<file path="src/rtl/fifo_chain_if.sv">
// fifo_chain_if: producer/consumer bundle for fifo_chain.
//   master : drives push/data_in/pop/err_clr, observes status and read data
//   slave  : the chain itself
// Status: data_out (show-ahead head, 0 when empty), out_valid, in_ready,
// per-stage empty/full, total count, sticky overflow/underflow.
interface fifo_chain_if #(
  parameter int WIDTH       = 8,
  parameter int STAGES      = 2,
  parameter int STAGE_DEPTH = 4,
  parameter int CNT_W       = $clog2(STAGES*STAGE_DEPTH+1)
);
  logic              push;
  logic [WIDTH-1:0]  data_in;
  logic              pop;
  logic              err_clr;
  logic [WIDTH-1:0]  data_out;
  logic              out_valid;
  logic              in_ready;
  logic [STAGES-1:0] empty;
  logic [STAGES-1:0] full;
  logic [CNT_W-1:0]  count;
  logic              overflow;
  logic              underflow;

  modport master (
    output push, data_in, pop, err_clr,
    input  data_out, out_valid, in_ready, empty, full, count, overflow, underflow
  );

  modport slave (
    input  push, data_in, pop, err_clr,
    output data_out, out_valid, in_ready, empty, full, count, overflow, underflow
  );
endinterface

</file>
<file path="src/rtl/fifo_chain.sv">
// fifo_chain: STAGES cascaded circular-buffer FIFOs with automatic forwarding.
// Ports:
//   clk   - rising-edge clock
//   rst   - asynchronous active-low reset
//   bus   - fifo_chain_if.slave (push/data_in into stage 0, pop from the
//           last stage, err_clr, and all status outputs)
// A word moves from stage i to i+1 whenever stage i is non-empty and stage
// i+1 is non-full, both judged on pre-edge state (no look-through).

// One buffer stage. The parent guarantees i_wr only when not full and
// i_rd only when not empty.
module fifo_chain_stage #(
  parameter int WIDTH = 8,
  parameter int DEPTH = 4
) (
  input  logic             clk,
  input  logic             rst,
  input  logic             i_wr,
  input  logic [WIDTH-1:0] i_wdata,
  input  logic             i_rd,
  output logic [WIDTH-1:0] o_head,
  output logic             o_empty,
  output logic             o_full
);
  localparam int PW = $clog2(DEPTH);
  localparam int CW = $clog2(DEPTH+1);

  logic [WIDTH-1:0] r_mem [DEPTH];
  logic [PW-1:0]    r_wptr, r_rptr;
  logic [CW-1:0]    r_cnt;

  // DEPTH is a power of two, so pointers wrap by natural overflow.
  always_ff @(posedge clk or negedge rst) begin
    if (!rst) begin
      r_wptr <= '0;
      r_rptr <= '0;
      r_cnt  <= '0;
    end else begin
      if (i_wr) r_wptr <= r_wptr + 1'b1;
      if (i_rd) r_rptr <= r_rptr + 1'b1;
      if (i_wr && !i_rd)      r_cnt <= r_cnt + 1'b1;
      else if (!i_wr && i_rd) r_cnt <= r_cnt - 1'b1;
    end
  end

  // Storage needs no reset: it is only observed through r_cnt/r_rptr.
  always_ff @(posedge clk) begin
    if (i_wr) r_mem[r_wptr] <= i_wdata;
  end

  assign o_head  = r_mem[r_rptr];
  assign o_empty = (r_cnt == '0);
  assign o_full  = (r_cnt == CW'(DEPTH));
endmodule

module fifo_chain #(
  parameter int WIDTH       = 8,
  parameter int STAGES      = 2,
  parameter int STAGE_DEPTH = 4,
  parameter int CNT_W       = $clog2(STAGES*STAGE_DEPTH+1)
) (
  input  logic        clk,
  input  logic        rst,
  fifo_chain_if.slave bus
);
  logic [STAGES-1:0]            w_wr, w_rd, w_empty, w_full;
  logic [STAGES-1:0][WIDTH-1:0] w_wdata, w_head;
  logic                         w_acc_push, w_acc_pop;
  logic [CNT_W-1:0]             r_count;
  logic                         r_ovf, r_udf;

  assign w_acc_push = bus.push && !w_full[0];
  assign w_acc_pop  = bus.pop  && !w_empty[STAGES-1];

  for (genvar g = 0; g < STAGES; g++) begin : g_stage
    if (g == 0) begin : g_in
      assign w_wr[g]    = w_acc_push;
      assign w_wdata[g] = bus.data_in;
    end else begin : g_fwd_in
      assign w_wr[g]    = !w_empty[g-1] && !w_full[g];
      assign w_wdata[g] = w_head[g-1];
    end

    if (g == STAGES-1) begin : g_out
      assign w_rd[g] = w_acc_pop;
    end else begin : g_fwd_out
      assign w_rd[g] = !w_empty[g] && !w_full[g+1];
    end

    fifo_chain_stage #(.WIDTH(WIDTH), .DEPTH(STAGE_DEPTH)) u_stage (
      .clk     (clk),
      .rst     (rst),
      .i_wr    (w_wr[g]),
      .i_wdata (w_wdata[g]),
      .i_rd    (w_rd[g]),
      .o_head  (w_head[g]),
      .o_empty (w_empty[g]),
      .o_full  (w_full[g])
    );
  end

  // Forwarding is internal, so only the chain ends move the total.
  always_ff @(posedge clk or negedge rst) begin
    if (!rst) begin
      r_count <= '0;
    end else if (w_acc_push && !w_acc_pop) begin
      r_count <= r_count + 1'b1;
    end else if (!w_acc_push && w_acc_pop) begin
      r_count <= r_count - 1'b1;
    end
  end

  // A fresh error beats a simultaneous clear.
  always_ff @(posedge clk or negedge rst) begin
    if (!rst) begin
      r_ovf <= 1'b0;
      r_udf <= 1'b0;
    end else begin
      if (bus.push && w_full[0])               r_ovf <= 1'b1;
      else if (bus.err_clr)                    r_ovf <= 1'b0;
      if (bus.pop && w_empty[STAGES-1])        r_udf <= 1'b1;
      else if (bus.err_clr)                    r_udf <= 1'b0;
    end
  end

  assign bus.out_valid = !w_empty[STAGES-1];
  assign bus.data_out  = bus.out_valid ? w_head[STAGES-1] : '0;
  assign bus.in_ready  = !w_full[0];
  assign bus.empty     = w_empty;
  assign bus.full      = w_full;
  assign bus.count     = r_count;
  assign bus.overflow  = r_ovf;
  assign bus.underflow = r_udf;
endmodule

</file>
<file path="src/flat_wrapper.sv">
// flat-port wrapper written by rule: the top's interface ports become plain ports
module fifo_chain_flat 
#(
  parameter int WIDTH       = 8,
  parameter int STAGES      = 2,
  parameter int STAGE_DEPTH = 4,
  parameter int CNT_W       = $clog2(STAGES*STAGE_DEPTH+1)
)
  (clk, rst, bus_push, bus_data_in, bus_pop, bus_err_clr, bus_data_out, bus_out_valid, bus_in_ready, bus_empty, bus_full, bus_count, bus_overflow, bus_underflow);
  fifo_chain_if #(.WIDTH(WIDTH), .STAGES(STAGES), .STAGE_DEPTH(STAGE_DEPTH), .CNT_W(CNT_W)) bus_i ();
  input  logic clk;
  input  logic rst;
  input wire logic [$bits(bus_i.push)-1:0] bus_push;
  input wire logic [$bits(bus_i.data_in)-1:0] bus_data_in;
  input wire logic [$bits(bus_i.pop)-1:0] bus_pop;
  input wire logic [$bits(bus_i.err_clr)-1:0] bus_err_clr;
  output wire logic [$bits(bus_i.data_out)-1:0] bus_data_out;
  output wire logic [$bits(bus_i.out_valid)-1:0] bus_out_valid;
  output wire logic [$bits(bus_i.in_ready)-1:0] bus_in_ready;
  output wire logic [$bits(bus_i.empty)-1:0] bus_empty;
  output wire logic [$bits(bus_i.full)-1:0] bus_full;
  output wire logic [$bits(bus_i.count)-1:0] bus_count;
  output wire logic [$bits(bus_i.overflow)-1:0] bus_overflow;
  output wire logic [$bits(bus_i.underflow)-1:0] bus_underflow;
  assign bus_i.push = bus_push;
  assign bus_i.data_in = bus_data_in;
  assign bus_i.pop = bus_pop;
  assign bus_i.err_clr = bus_err_clr;
  assign bus_data_out = bus_i.data_out;
  assign bus_out_valid = bus_i.out_valid;
  assign bus_in_ready = bus_i.in_ready;
  assign bus_empty = bus_i.empty;
  assign bus_full = bus_i.full;
  assign bus_count = bus_i.count;
  assign bus_overflow = bus_i.overflow;
  assign bus_underflow = bus_i.underflow;
  fifo_chain #(.WIDTH(WIDTH), .STAGES(STAGES), .STAGE_DEPTH(STAGE_DEPTH), .CNT_W(CNT_W)) u_core (.clk(clk), .rst(rst), .bus(bus_i));
endmodule
</file>
<file path="config.mk">
export PLATFORM = ihp-sg13g2
export DESIGN_NAME = fifo_chain_flat
export DESIGN_NICKNAME = d
export VERILOG_FILES = /design/src/rtl/fifo_chain_if.sv /design/src/rtl/fifo_chain.sv /design/src/flat_wrapper.sv
export SDC_FILE = /design/constraint.sdc
export NUM_CORES = 1
export LEC_CHECK = 0
export ABC_AREA = 1
export BUFFER_PORTS_ARGS = -buffer_cell sg13g2_buf_2
export CELL_PAD_IN_SITES_DETAIL_PLACEMENT = 0
export CELL_PAD_IN_SITES_GLOBAL_PLACEMENT = 1
export CORE_ASPECT_RATIO = 1.1
export CORE_MARGIN = 20
export CORE_UTILIZATION = 45
export CTS_CLUSTER_SIZE = 5
export DETAILED_ROUTE_END_ITERATION = 10
export GPL_ROUTABILITY_DRIVEN = 0
export PLACE_DENSITY = 0.86
export SLEW_MARGIN = 40
export SYNTH_ARGS = -nofsm -noshare
export SYNTH_HDL_FRONTEND = slang
export SYNTH_SLANG_ARGS = --single-unit
</file>
<file path="constraint.sdc">
create_clock -name clk -period 1.5 [get_ports clk]
set_input_delay 0.15 -clock clk [delete_from_list [all_inputs] [get_ports clk]]
set_output_delay 0.15 -clock clk [all_outputs]
set_load 0.05 [all_outputs]
</file>
==> results of run 1 <==
==> metrics by stage <==
step | setup slack [ns] | hold WS [ns]
6_report | 0.1306 | 0.04248
5_1_grt | 0.01287 | 0.02674
4_1_cts | 0.01366 | 0.01872
3_5_place_dp | 0.1849 | 0.2771
3_3_place_gp | 0.2488 | 0.2744
2_1_floorplan | 0.2176 | 0.2311
==> layout make-up <==
| class | instances | area [sq um] | area share, % |
|---|---|---|---|
| repair buffers | 64 | 558.8 | 6.543 |
| flip-flops and latches | 84 | 4115 | 48.18 |
| tie cells | 64 | 464.5 | 5.439 |
| multi-input cells | 274 | 2653 | 31.06 |
| clock inverters | 12 | 65.32 | 0.7648 |
| clock buffers | 17 | 391.9 | 4.589 |
| inverters | 52 | 292.1 | 3.420 |
==> repair_timing <==
item	in CTS	in global routing
setup endpoints to repair	0	8
resized for setup	0	5
setup buffers	0	0
hold buffers	2	0
endpoints found under the hold margin	1	0
==> layout by cell type, fill, tap and decap left out, drive strengths merged <==
cell,Yosys,layout
tiehi,1,64
mux2,17,17
nor2b,1,1
inv,52,64
buf,21,79
dfrbpq,84,84
a21oi,44,44
dlygate4sd3,0,2
nand2,83,83
nand2b,3,3
nor2,16,16
o21ai,74,74
xor2,5,5
nor3,5,5
xnor2,11,11
nand3,7,7
a22oi,8,8
==> sequential cells by signal (all words and copies together), names as in the netlist <==
| name | count |
|---|---|
| u_core.g_stage.u_stage.r_cnt | 6 |
| u_core.g_stage.u_stage.r_rptr | 4 |
| u_core.g_stage.u_stage.r_mem | 64 |
| u_core.bus.underflow | 1 |
| u_core.g_stage.u_stage.r_wptr | 4 |
| u_core.bus.overflow | 1 |
| u_core.bus.count | 4 |
==> power by group through the flow <==
| stage | logic [mW] | registers [mW] | clock network [mW] |
|---|---|---|---|
| global route | 3.85 | 5.02 | 1.55 |
| finish | 3.46 | 4.94 | 1.42 |
| CTS | 3.49 | 4.95 | 1.45 |
| detailed placement | 3.45 | 4.98 | 0 |
| floorplan | 2.57 | 4.95 | 0 |
| global placement | 3.34 | 4.94 | 0 |
==> worst max-delay path: stages (launching register included) <==
cell	delay [ns]
dfrbpq_1	0.22
buf_2	0.13
buf_2	0.12
a21oi_1	0.09
o21ai_1	0.07
a21oi_1	0.09
buf_2	0.16
==> kinds of logic after synthesis <==
| kind of cell | share of synthesized area (%) |
|---|---|
| buffers and inverters | 6.820 |
| XOR/XNOR | 3.198 |
| other | 0.09993 |
| AO/OA/AOI/OAI | 16.01 |
| AND/OR/NAND/NOR | 12.74 |
| multiplexers | 4.472 |
| flip-flops | 56.66 |
==> metal layers <==
layer	vias up	part of all wire [%]	routed length, microns	GRT usage [%]
Metal1	1676	-	-	-
Metal2	1325	56	6593	15.18
Metal3	45	42	4955	9.020
Metal4	2	1.6	187	0.1441
Metal5	-	0.017	2	0
==> worst min-delay path by stage <==
stage	startpoint	to	slack [ns]	cells past startpoint
global route	rst	u_core.bus.underflow$_DFFE_PN0P_	0.03	1
finish	bus_push	u_core.bus.overflow$_DFFE_PN0P_	0.04	3
global placement	u_core.g_stage[0].u_stage.r_wptr[0]$_DFFE_PN0P_	u_core.g_stage[0].u_stage.r_wptr[0]$_DFFE_PN0P_	0.27	1
CTS	bus_push	u_core.bus.overflow$_DFFE_PN0P_	0.02	3
floorplan	bus_err_clr	u_core.bus.underflow$_DFFE_PN0P_	0.23	1
detailed placement	u_core.g_stage[0].u_stage.r_wptr[0]$_DFFE_PN0P_	u_core.g_stage[0].u_stage.r_wptr[0]$_DFFE_PN0P_	0.28	1
==> flow_summary.ini, run 1 <==
[placement]
place_area_sq_um = 8036
place_inst = 536
portBuffers = 32
dp_hpwl_microns = 9111

[synthesis]
synth_cell_types = 26
syn_avg_cell_area_sq_um = 16.81
synth_area_leaders = dfrbpq_1 57%, o21ai_1 9.2%, nand2_1 8.0%
synth-seq-area-share_pct = 56.66
synth_warnings = 1
ys_ff_latch = 84
synth_commonest_cells = 84 x dfrbpq_1, 80 x nand2_1, 74 x o21ai_1, 49 x inv_1, 43 x a21oi_1
syn-cell-area_sq_um = 7263
syn_inst = 432
yosysMostFrequentCell = dfrbpq_1
yosysTopAreaCellShare_pct = 56.66
yosysTopAreaCell = dfrbpq_1
synth_flop_cell = dfrbpq_1

[final_layout]
drive_gt1_share_pct = 14.64
areaGrowthSynthToFinish_pct = 17.59
diodes = 0
design_area_sq_um = 8540
nets = 570
final_util_pct = 54.94
n_fill_cell = 862
instances_no_fill = 567

[sta]
skew_ns = 0.003070
grt_setup_unrepaired = false
drv_slew = 0
drv_fanout = 1
max_slew.worst_pin.slew_ns = 0.3341
hold_viol_final = 0
fin_setup_tns_ns = 0
period_share_pct = 91.30
fmax_ghz = 0.7302
slew_headroom_pct = 86.67
fin_crit_ns = 1.369
setup_viol = 0

[min_path]
hp-class = in2reg

[drt]
firstDrtPassIters = 4
avgViaCountPerCell = 5.376
drtIter0Drc = 124
wire_per_inst_microns = 20.70
drc = 0
routed_wirelength_microns = 11740
vias = 3048
ant_nets = 0

[clocking]
clk_path_buf_depth = 2
cts_tree = done
cts_root_buf = buf_4
htreeDepth = 4
clk_latency_ns = 0.34
cts_buffers = 17
clock_sinks = 84
clkSlewWorstSetupHoldPaths_ns = 0.04

[setup_path]
path_class = reg2out
arrival_ns = 1.22
required_ns = 1.35
rrSetupSlack_ns = 0.18
endpoint = bus_data_out[5]
endpoint_kind = output pin
timing.rr.end = u_core.g_stage[1].u_stage.r_mem[0][3]$_DFFE_PP_
worstSetupStartpoint = u_core.g_stage[1].u_stage.r_rptr[0]$_DFFE_PN0P_
r2r_cells = 7
worst_setup_path_start_kind = register
rr_startpoint = u_core.g_stage[1].u_stage.r_cnt[0]$_DFFE_PN0P_
worstPathMaxFanout = 8

[pwr]
clkPwrFrac_pct = 14.5
seq_power_share_pct = 50.3
p_per_area_nw_per_um2 = 1151
power.net_switching_mw = 3.185
p_int_mw = 6.644
combPwrFrac_pct = 35.2
p_leak_nw = 481.9
ir_worst_vdd_v = 0.01089
p_sw_share_pct = 32.40
power_mw = 9.829

[job]
cap_violations = 0

[floorplan]
chipHeight_microns = 173.2
n_tap_cell = 0
dieWidth_microns = 161.1
design.core.area_sq_um = 15550
num_rows = 34
io_pins = 33
start_util_pct = 46.72
dieArea_sq_um = 27920

[grt]
grt.total_usage_pct = 5.909
antenna_found_initial = 0
first_global_vias = 3120
grt_overflow_total = 0
grt_pass1_wl_microns = 19190
grt_start_max_net_pins = 17

[run_status]
failed_checks = max-fanout violations
run_status = complete, but fails checks
Note: power is estimated with default switching activity, not from simulation.
==> inputs of run 2 (changes only) <==
Settings changed: CAP_MARGIN set to 25, MAX_ROUTING_LAYER set to Metal4.
==> flow_summary.ini, run 2 (same netlist as run 1, synthesis figures left out) <==
[run_status]
run_status = complete, but fails checks
failed_checks = max-fanout violations

[sta]
setup_slack_ns = 0.1271
period_share_pct = 91.53
drv_slew = 0
skew_ns = 0.001748
slew_headroom_pct = 86.68
fin_setup_tns_ns = 0
grt_setup_unrepaired = false
max_slew.worst_pin.slew_ns = 0.3339
drv_fanout = 1
setup_viol = 0
hold_slack_ns = 0.04075
hold_viol_final = 0
fin_crit_ns = 1.373
fmax_ghz = 0.7284

[clocking]
clkSlewWorstSetupHoldPaths_ns = 0.03
htreeDepth = 4
cts_tree = done
cts_buffers = 17
post-cts-setup-buffers = 0
cts_root_buf = buf_4
clk_latency_ns = 0.34
clk_path_buf_depth = 2
clock_sinks = 84

[final_layout]
areaGrowthSynthToFinish_pct = 17.59
layout_common_cells = 84 x dfrbpq_1, 80 x nand2_1, 74 x o21ai_1
final_common_cell = dfrbpq_1
largest_registers = u_core.g_stage.u_stage.r_mem: 64 flops, u_core.g_stage.u_stage.r_cnt: 6 flops
largest_register_ffs = 64
largest-register = u_core.g_stage.u_stage.r_mem
final_util_pct = 54.94
nets = 570
drive_gt1_share_pct = 14.64
diodes = 0

[floorplan]
chipHeight_microns = 173.2
dieWidth_microns = 161.1
dieArea_sq_um = 27920
design.core.area_sq_um = 15550
n_tap_cell = 0
start_util_pct = 46.72
num_rows = 34
io_pins = 33

[grt]
grt_overflow_total = 0
grt.total_usage_pct = 8.198
grt_start_max_net_pins = 17
first_global_vias = 3155
grt_pass1_wl_microns = 19240
antenna_found_initial = 0

[placement]
dp_slack_ns = 0.1849
portBuffers = 32
dp_hpwl_microns = 9111

[min_path]
hp-class = in2reg

[setup_path]
rrSetupSlack_ns = 0.18
arrival_ns = 1.22
worst_setup_path_start_kind = register
crit_chain = buf_2 -> buf_2 -> a21oi_1 -> o21ai_1 -> a21oi_1 -> buf_2
r2r_cells = 7
worstSetupStartpoint = u_core.g_stage[1].u_stage.r_rptr[0]$_DFFE_PN0P_
required_ns = 1.35
timing.rr.end = u_core.g_stage[1].u_stage.r_mem[0][3]$_DFFE_PP_
worst_path_max_delay_cell = dfrbpq_1
endpoint = bus_data_out[5]
rr_startpoint = u_core.g_stage[1].u_stage.r_cnt[0]$_DFFE_PN0P_
endpoint_kind = output pin
cpMostUsedCell = buf_2
path_class = reg2out
critical-path-max-stage-delay_ns = 0.22
worstPathMaxFanout = 8

[drt]
firstDrtPassIters = 4
drc = 0
ant_nets = 0
wire_per_inst_microns = 20.76
drtIter0Drc = 100
routed_wirelength_microns = 11770
avgViaCountPerCell = 5.309
vias = 3010

[job]
cap_violations = 0

[pwr]
ir_worst_vdd_v = 0.01088
p_leak_nw = 481.9
power_mw = 9.830
p_per_area_nw_per_um2 = 1151
## run 2: cell counts in the layout (fill, tap and decap cells not counted)
Identical to the previous run, type by type.
## run 2: through the flow
step / instance area [sq um] / std cells
2_1_floorplan: 7720 / 495
3_3_place_gp: 8036 / 536
3_5_place_dp: 8036 / 536
4_1_cts: 8526 / 567
5_1_grt: 8540 / 567
6_report: 8540 / 567
## run 2: report_power, final
part / internal, mW / switching, mW / total [mW]
Combinational: 1.27 / 2.20 / 3.46
Sequential: 4.55 / 0.396 / 4.94
Clock: 0.828 / 0.592 / 1.42
## run 2: worst min path at each step
| stage | end | cells past startpoint | slack [ns] | startpoint |
|---|---|---|---|---|
| final | u_core.bus.overflow$_DFFE_PN0P_ | 3 | 0.04 | bus_push |
| after global routing | u_core.bus.underflow$_DFFE_PN0P_ | 1 | 0.03 | rst |
| after CTS | u_core.bus.overflow$_DFFE_PN0P_ | 3 | 0.02 | bus_push |
| after detailed placement | u_core.g_stage[0].u_stage.r_wptr[0]$_DFFE_PN0P_ | 1 | 0.28 | u_core.g_stage[0].u_stage.r_wptr[0]$_DFFE_PN0P_ |
| after global placement | u_core.g_stage[0].u_stage.r_wptr[0]$_DFFE_PN0P_ | 1 | 0.27 | u_core.g_stage[0].u_stage.r_wptr[0]$_DFFE_PN0P_ |
| after floorplan | u_core.bus.underflow$_DFFE_PN0P_ | 1 | 0.23 | bus_err_clr |
## run 2: timing repair
item,4_1_cts,5_1_grt
hold buffers,2,0
endpoints found under the hold margin,1,0
setup endpoints to repair,0,8
gates resized for setup,0,5
## run 2: routing by layer
layer	vias up	routed length, microns	GRT usage [%]
Metal4	0	136	0.1441
Metal1	1674	-	-
Metal2	1305	6686	15.18
Metal3	31	4946	9.032
Metal5	-	0	-
## run 2: cell type report
cell class | count | area [sq um]
Clock buffer | 17 | 391.9
Clock inverter | 12 | 65.32
Fill cell | 862 | 7005
Inverter | 52 | 292.1
Multi-Input combinational cell | 274 | 2653
Sequential cell | 84 | 4115
Tie cell | 64 | 464.5
Timing Repair Buffer | 64 | 558.8
## run 2: critical path, delay by kind of cell (launching register included)
kind | cells | cell delay, ns
AOI/OAI and AO/OA | 3 | 0.25
buffers and inverters | 3 | 0.41
DFF | 1 | 0.22
==> inputs of run 3 (changes only) <==
Settings changed: CORE_UTILIZATION 45 to 48, PLACE_DENSITY 0.86 to 0.91.
==> flow_summary.ini, run 3 (same netlist as run 1, synthesis figures left out) <==
[sta]
setup_viol = 0
hold_viol_final = 0
period_share_pct = 89.48
grt_setup_unrepaired = false
hold_slack_ns = 0.03157
fmax_ghz = 0.7451
drv_fanout = 1
skew_ns = 0.01018
fin_crit_ns = 1.342
fin_setup_tns_ns = 0
drv_slew = 0
max_slew.worst_pin.slew_ns = 0.3397
slew_headroom_pct = 86.45

[setup_path]
rr_startpoint = u_core.g_stage[1].u_stage.r_cnt[0]$_DFFE_PN0P_
timing.rr.end = u_core.g_stage[1].u_stage.r_mem[3][4]$_DFFE_PP_
r2r_cells = 7
worstPathMaxFanout = 8
required_ns = 1.35
arrival_ns = 1.19
endpoint_kind = output pin
worst_setup_path_start_kind = register
path_class = reg2out
rrSetupSlack_ns = 0.18

[drt]
avgViaCountPerCell = 5.455
wire_per_inst_microns = 20.52
drtIter0Drc = 182
firstDrtPassIters = 4
routed-wl-metal4_microns = 192
drc = 0
drt-metal2-wl_microns = 6420
ant_nets = 0
vias = 3082
routed_wirelength_microns = 11590
wl_metal3_microns = 4981

[placement]
dp_hpwl_microns = 8853
place_area_sq_um = 8007
portBuffers = 32

[floorplan]
num_rows = 33
n_tap_cell = 0
chipHeight_microns = 169.0
design.core.area_sq_um = 14610
start_util_pct = 49.71
dieWidth_microns = 157.3
dieArea_sq_um = 26580
io_pins = 33

[final_layout]
diodes = 0
final_common_cell = dfrbpq_1
largest_register_ffs = 64
drive_gt1_share_pct = 14.16
design_area_sq_um = 8524
largest_registers = u_core.g_stage.u_stage.r_mem: 64 flops, u_core.g_stage.u_stage.r_cnt: 6 flops
areaGrowthSynthToFinish_pct = 17.36
layout_common_cells = 83 x dfrbpq_1, 80 x nand2_1, 74 x o21ai_1
n_fill_cell = 802
ff_latch_area_sq_um = 4117
largest-register = u_core.g_stage.u_stage.r_mem
nets = 568
multi_input_area_sq_um = 2653
final_util_pct = 58.35

[pwr]
combPwrFrac_pct = 35.2
p_sw_share_pct = 32.44
p_per_area_nw_per_um2 = 1151
p_leak_nw = 420.7
ir_worst_vdd_v = 0.01089
p_int_mw = 6.629
clkPwrFrac_pct = 14.4
seq_power_share_pct = 50.4
power.net_switching_mw = 3.183

[grt]
antenna_found_initial = 0
grt_start_max_net_pins = 17
grt.total_usage_pct = 8.594
grt_overflow_total = 0
first_global_vias = 3202
grt_pass1_wl_microns = 18840

[min_path]
hp-class = in2async

[job]
cap_violations = 0

[clocking]
cts_root_buf = buf_4
cts_tree = done
clock_sinks = 84
htreeDepth = 4
clkSlewWorstSetupHoldPaths_ns = 0.04
cts_buffers = 17
clk_latency_ns = 0.34
clk_path_buf_depth = 2

[run_status]
run_status = complete, but fails checks
failed_checks = max-fanout violations
==> run 3: cell types whose count changed in the layout (fill, tap and decap cells not counted) <==
cell	delta
dfrbpq_1	-1
dfrbpq_2	+1
dlygate4sd3_1	+1
buf_4	-1
buf_1	+1
buf_2	-3
==> run 3: final cells by class <==
| type | count | area share [%] |
|---|---|---|
| Tie cell | 64 | 5.449 |
| Inverter | 52 | 3.427 |
| Timing Repair Buffer | 62 | 6.343 |
| Sequential cell | 84 | 48.30 |
| Clock inverter | 12 | 0.7663 |
| Clock buffer | 17 | 4.598 |
| Multi-Input combinational cell | 274 | 31.12 |
==> run 3: through the flow <==
stage          cells  worst slack, ns  power [mW]
2_1_floorplan    495           0.2176       7.529
4_1_cts          564          0.04677       9.882
3_3_place_gp     533           0.2369       8.297
3_5_place_dp     533           0.1770       8.426
5_1_grt          565          0.05013       10.40
6_report         565           0.1578       9.813
==> run 3: what timing repair did <==
| action | in CTS | in global routing |
|---|---|---|
| setup buffers | 0 | 0 |
| hold endpoints to repair | 2 | 1 |
| hold buffers | 2 | 1 |
| endpoints found under the setup margin | 0 | 8 |
| gates resized for setup | 0 | 3 |
==> run 3: power by group through the flow <==
stage               Sequential (mW)  Clock, mW  Combinational [mW]
floorplan                      4.95          0                2.57
global placement               4.95          0                3.35
detailed placement             4.98          0                3.45
CTS                            4.95       1.45                3.48
global route                   5.03       1.53                3.83
finish                         4.95       1.41                3.45
==> run 3: how the worst max path moves through the flow <==
stage                                               startpoint                                               to  slack (ns)  cells past startpoint
2_1_floorplan   u_core.g_stage[0].u_stage.r_cnt[0]$_DFFE_PN0P_                  u_core.bus.count[3]$_DFFE_PN0P_        0.22                     11
3_3_place_gp    u_core.g_stage[0].u_stage.r_cnt[0]$_DFFE_PN0P_  u_core.g_stage[1].u_stage.r_mem[3][5]$_DFFE_PP_        0.24                      7
3_5_place_dp    u_core.g_stage[0].u_stage.r_cnt[0]$_DFFE_PN0P_  u_core.g_stage[1].u_stage.r_mem[3][6]$_DFFE_PP_        0.18                      7
4_1_cts         u_core.g_stage[1].u_stage.r_cnt[0]$_DFFE_PN0P_                                  bus_data_out[1]        0.05                      4
5_1_grt        u_core.g_stage[1].u_stage.r_rptr[0]$_DFFE_PN0P_                                  bus_data_out[3]        0.05                      6
6_report       u_core.g_stage[1].u_stage.r_rptr[0]$_DFFE_PN0P_                                  bus_data_out[4]        0.16                      6
==> run 3: layer usage <==
| layer | up-vias | GRT usage, % | share of wire (%) |
|---|---|---|---|
| Metal3 | 46 | 9.882 | 43 |
| Metal2 | 1361 | 15.55 | 55 |
| Metal5 | - | - | 0 |
| Metal1 | 1675 | - | - |
| Metal4 | 0 | 0 | 1.7 |
==> run 3: critical path, cell delays in order, from the launching register on <==
cell and delay (ns):
dfrbpq_2 0.23, inv_1 0.07, buf_1 0.15, a21oi_1 0.10
o21ai_1 0.07, a21oi_1 0.09, buf_2 0.16
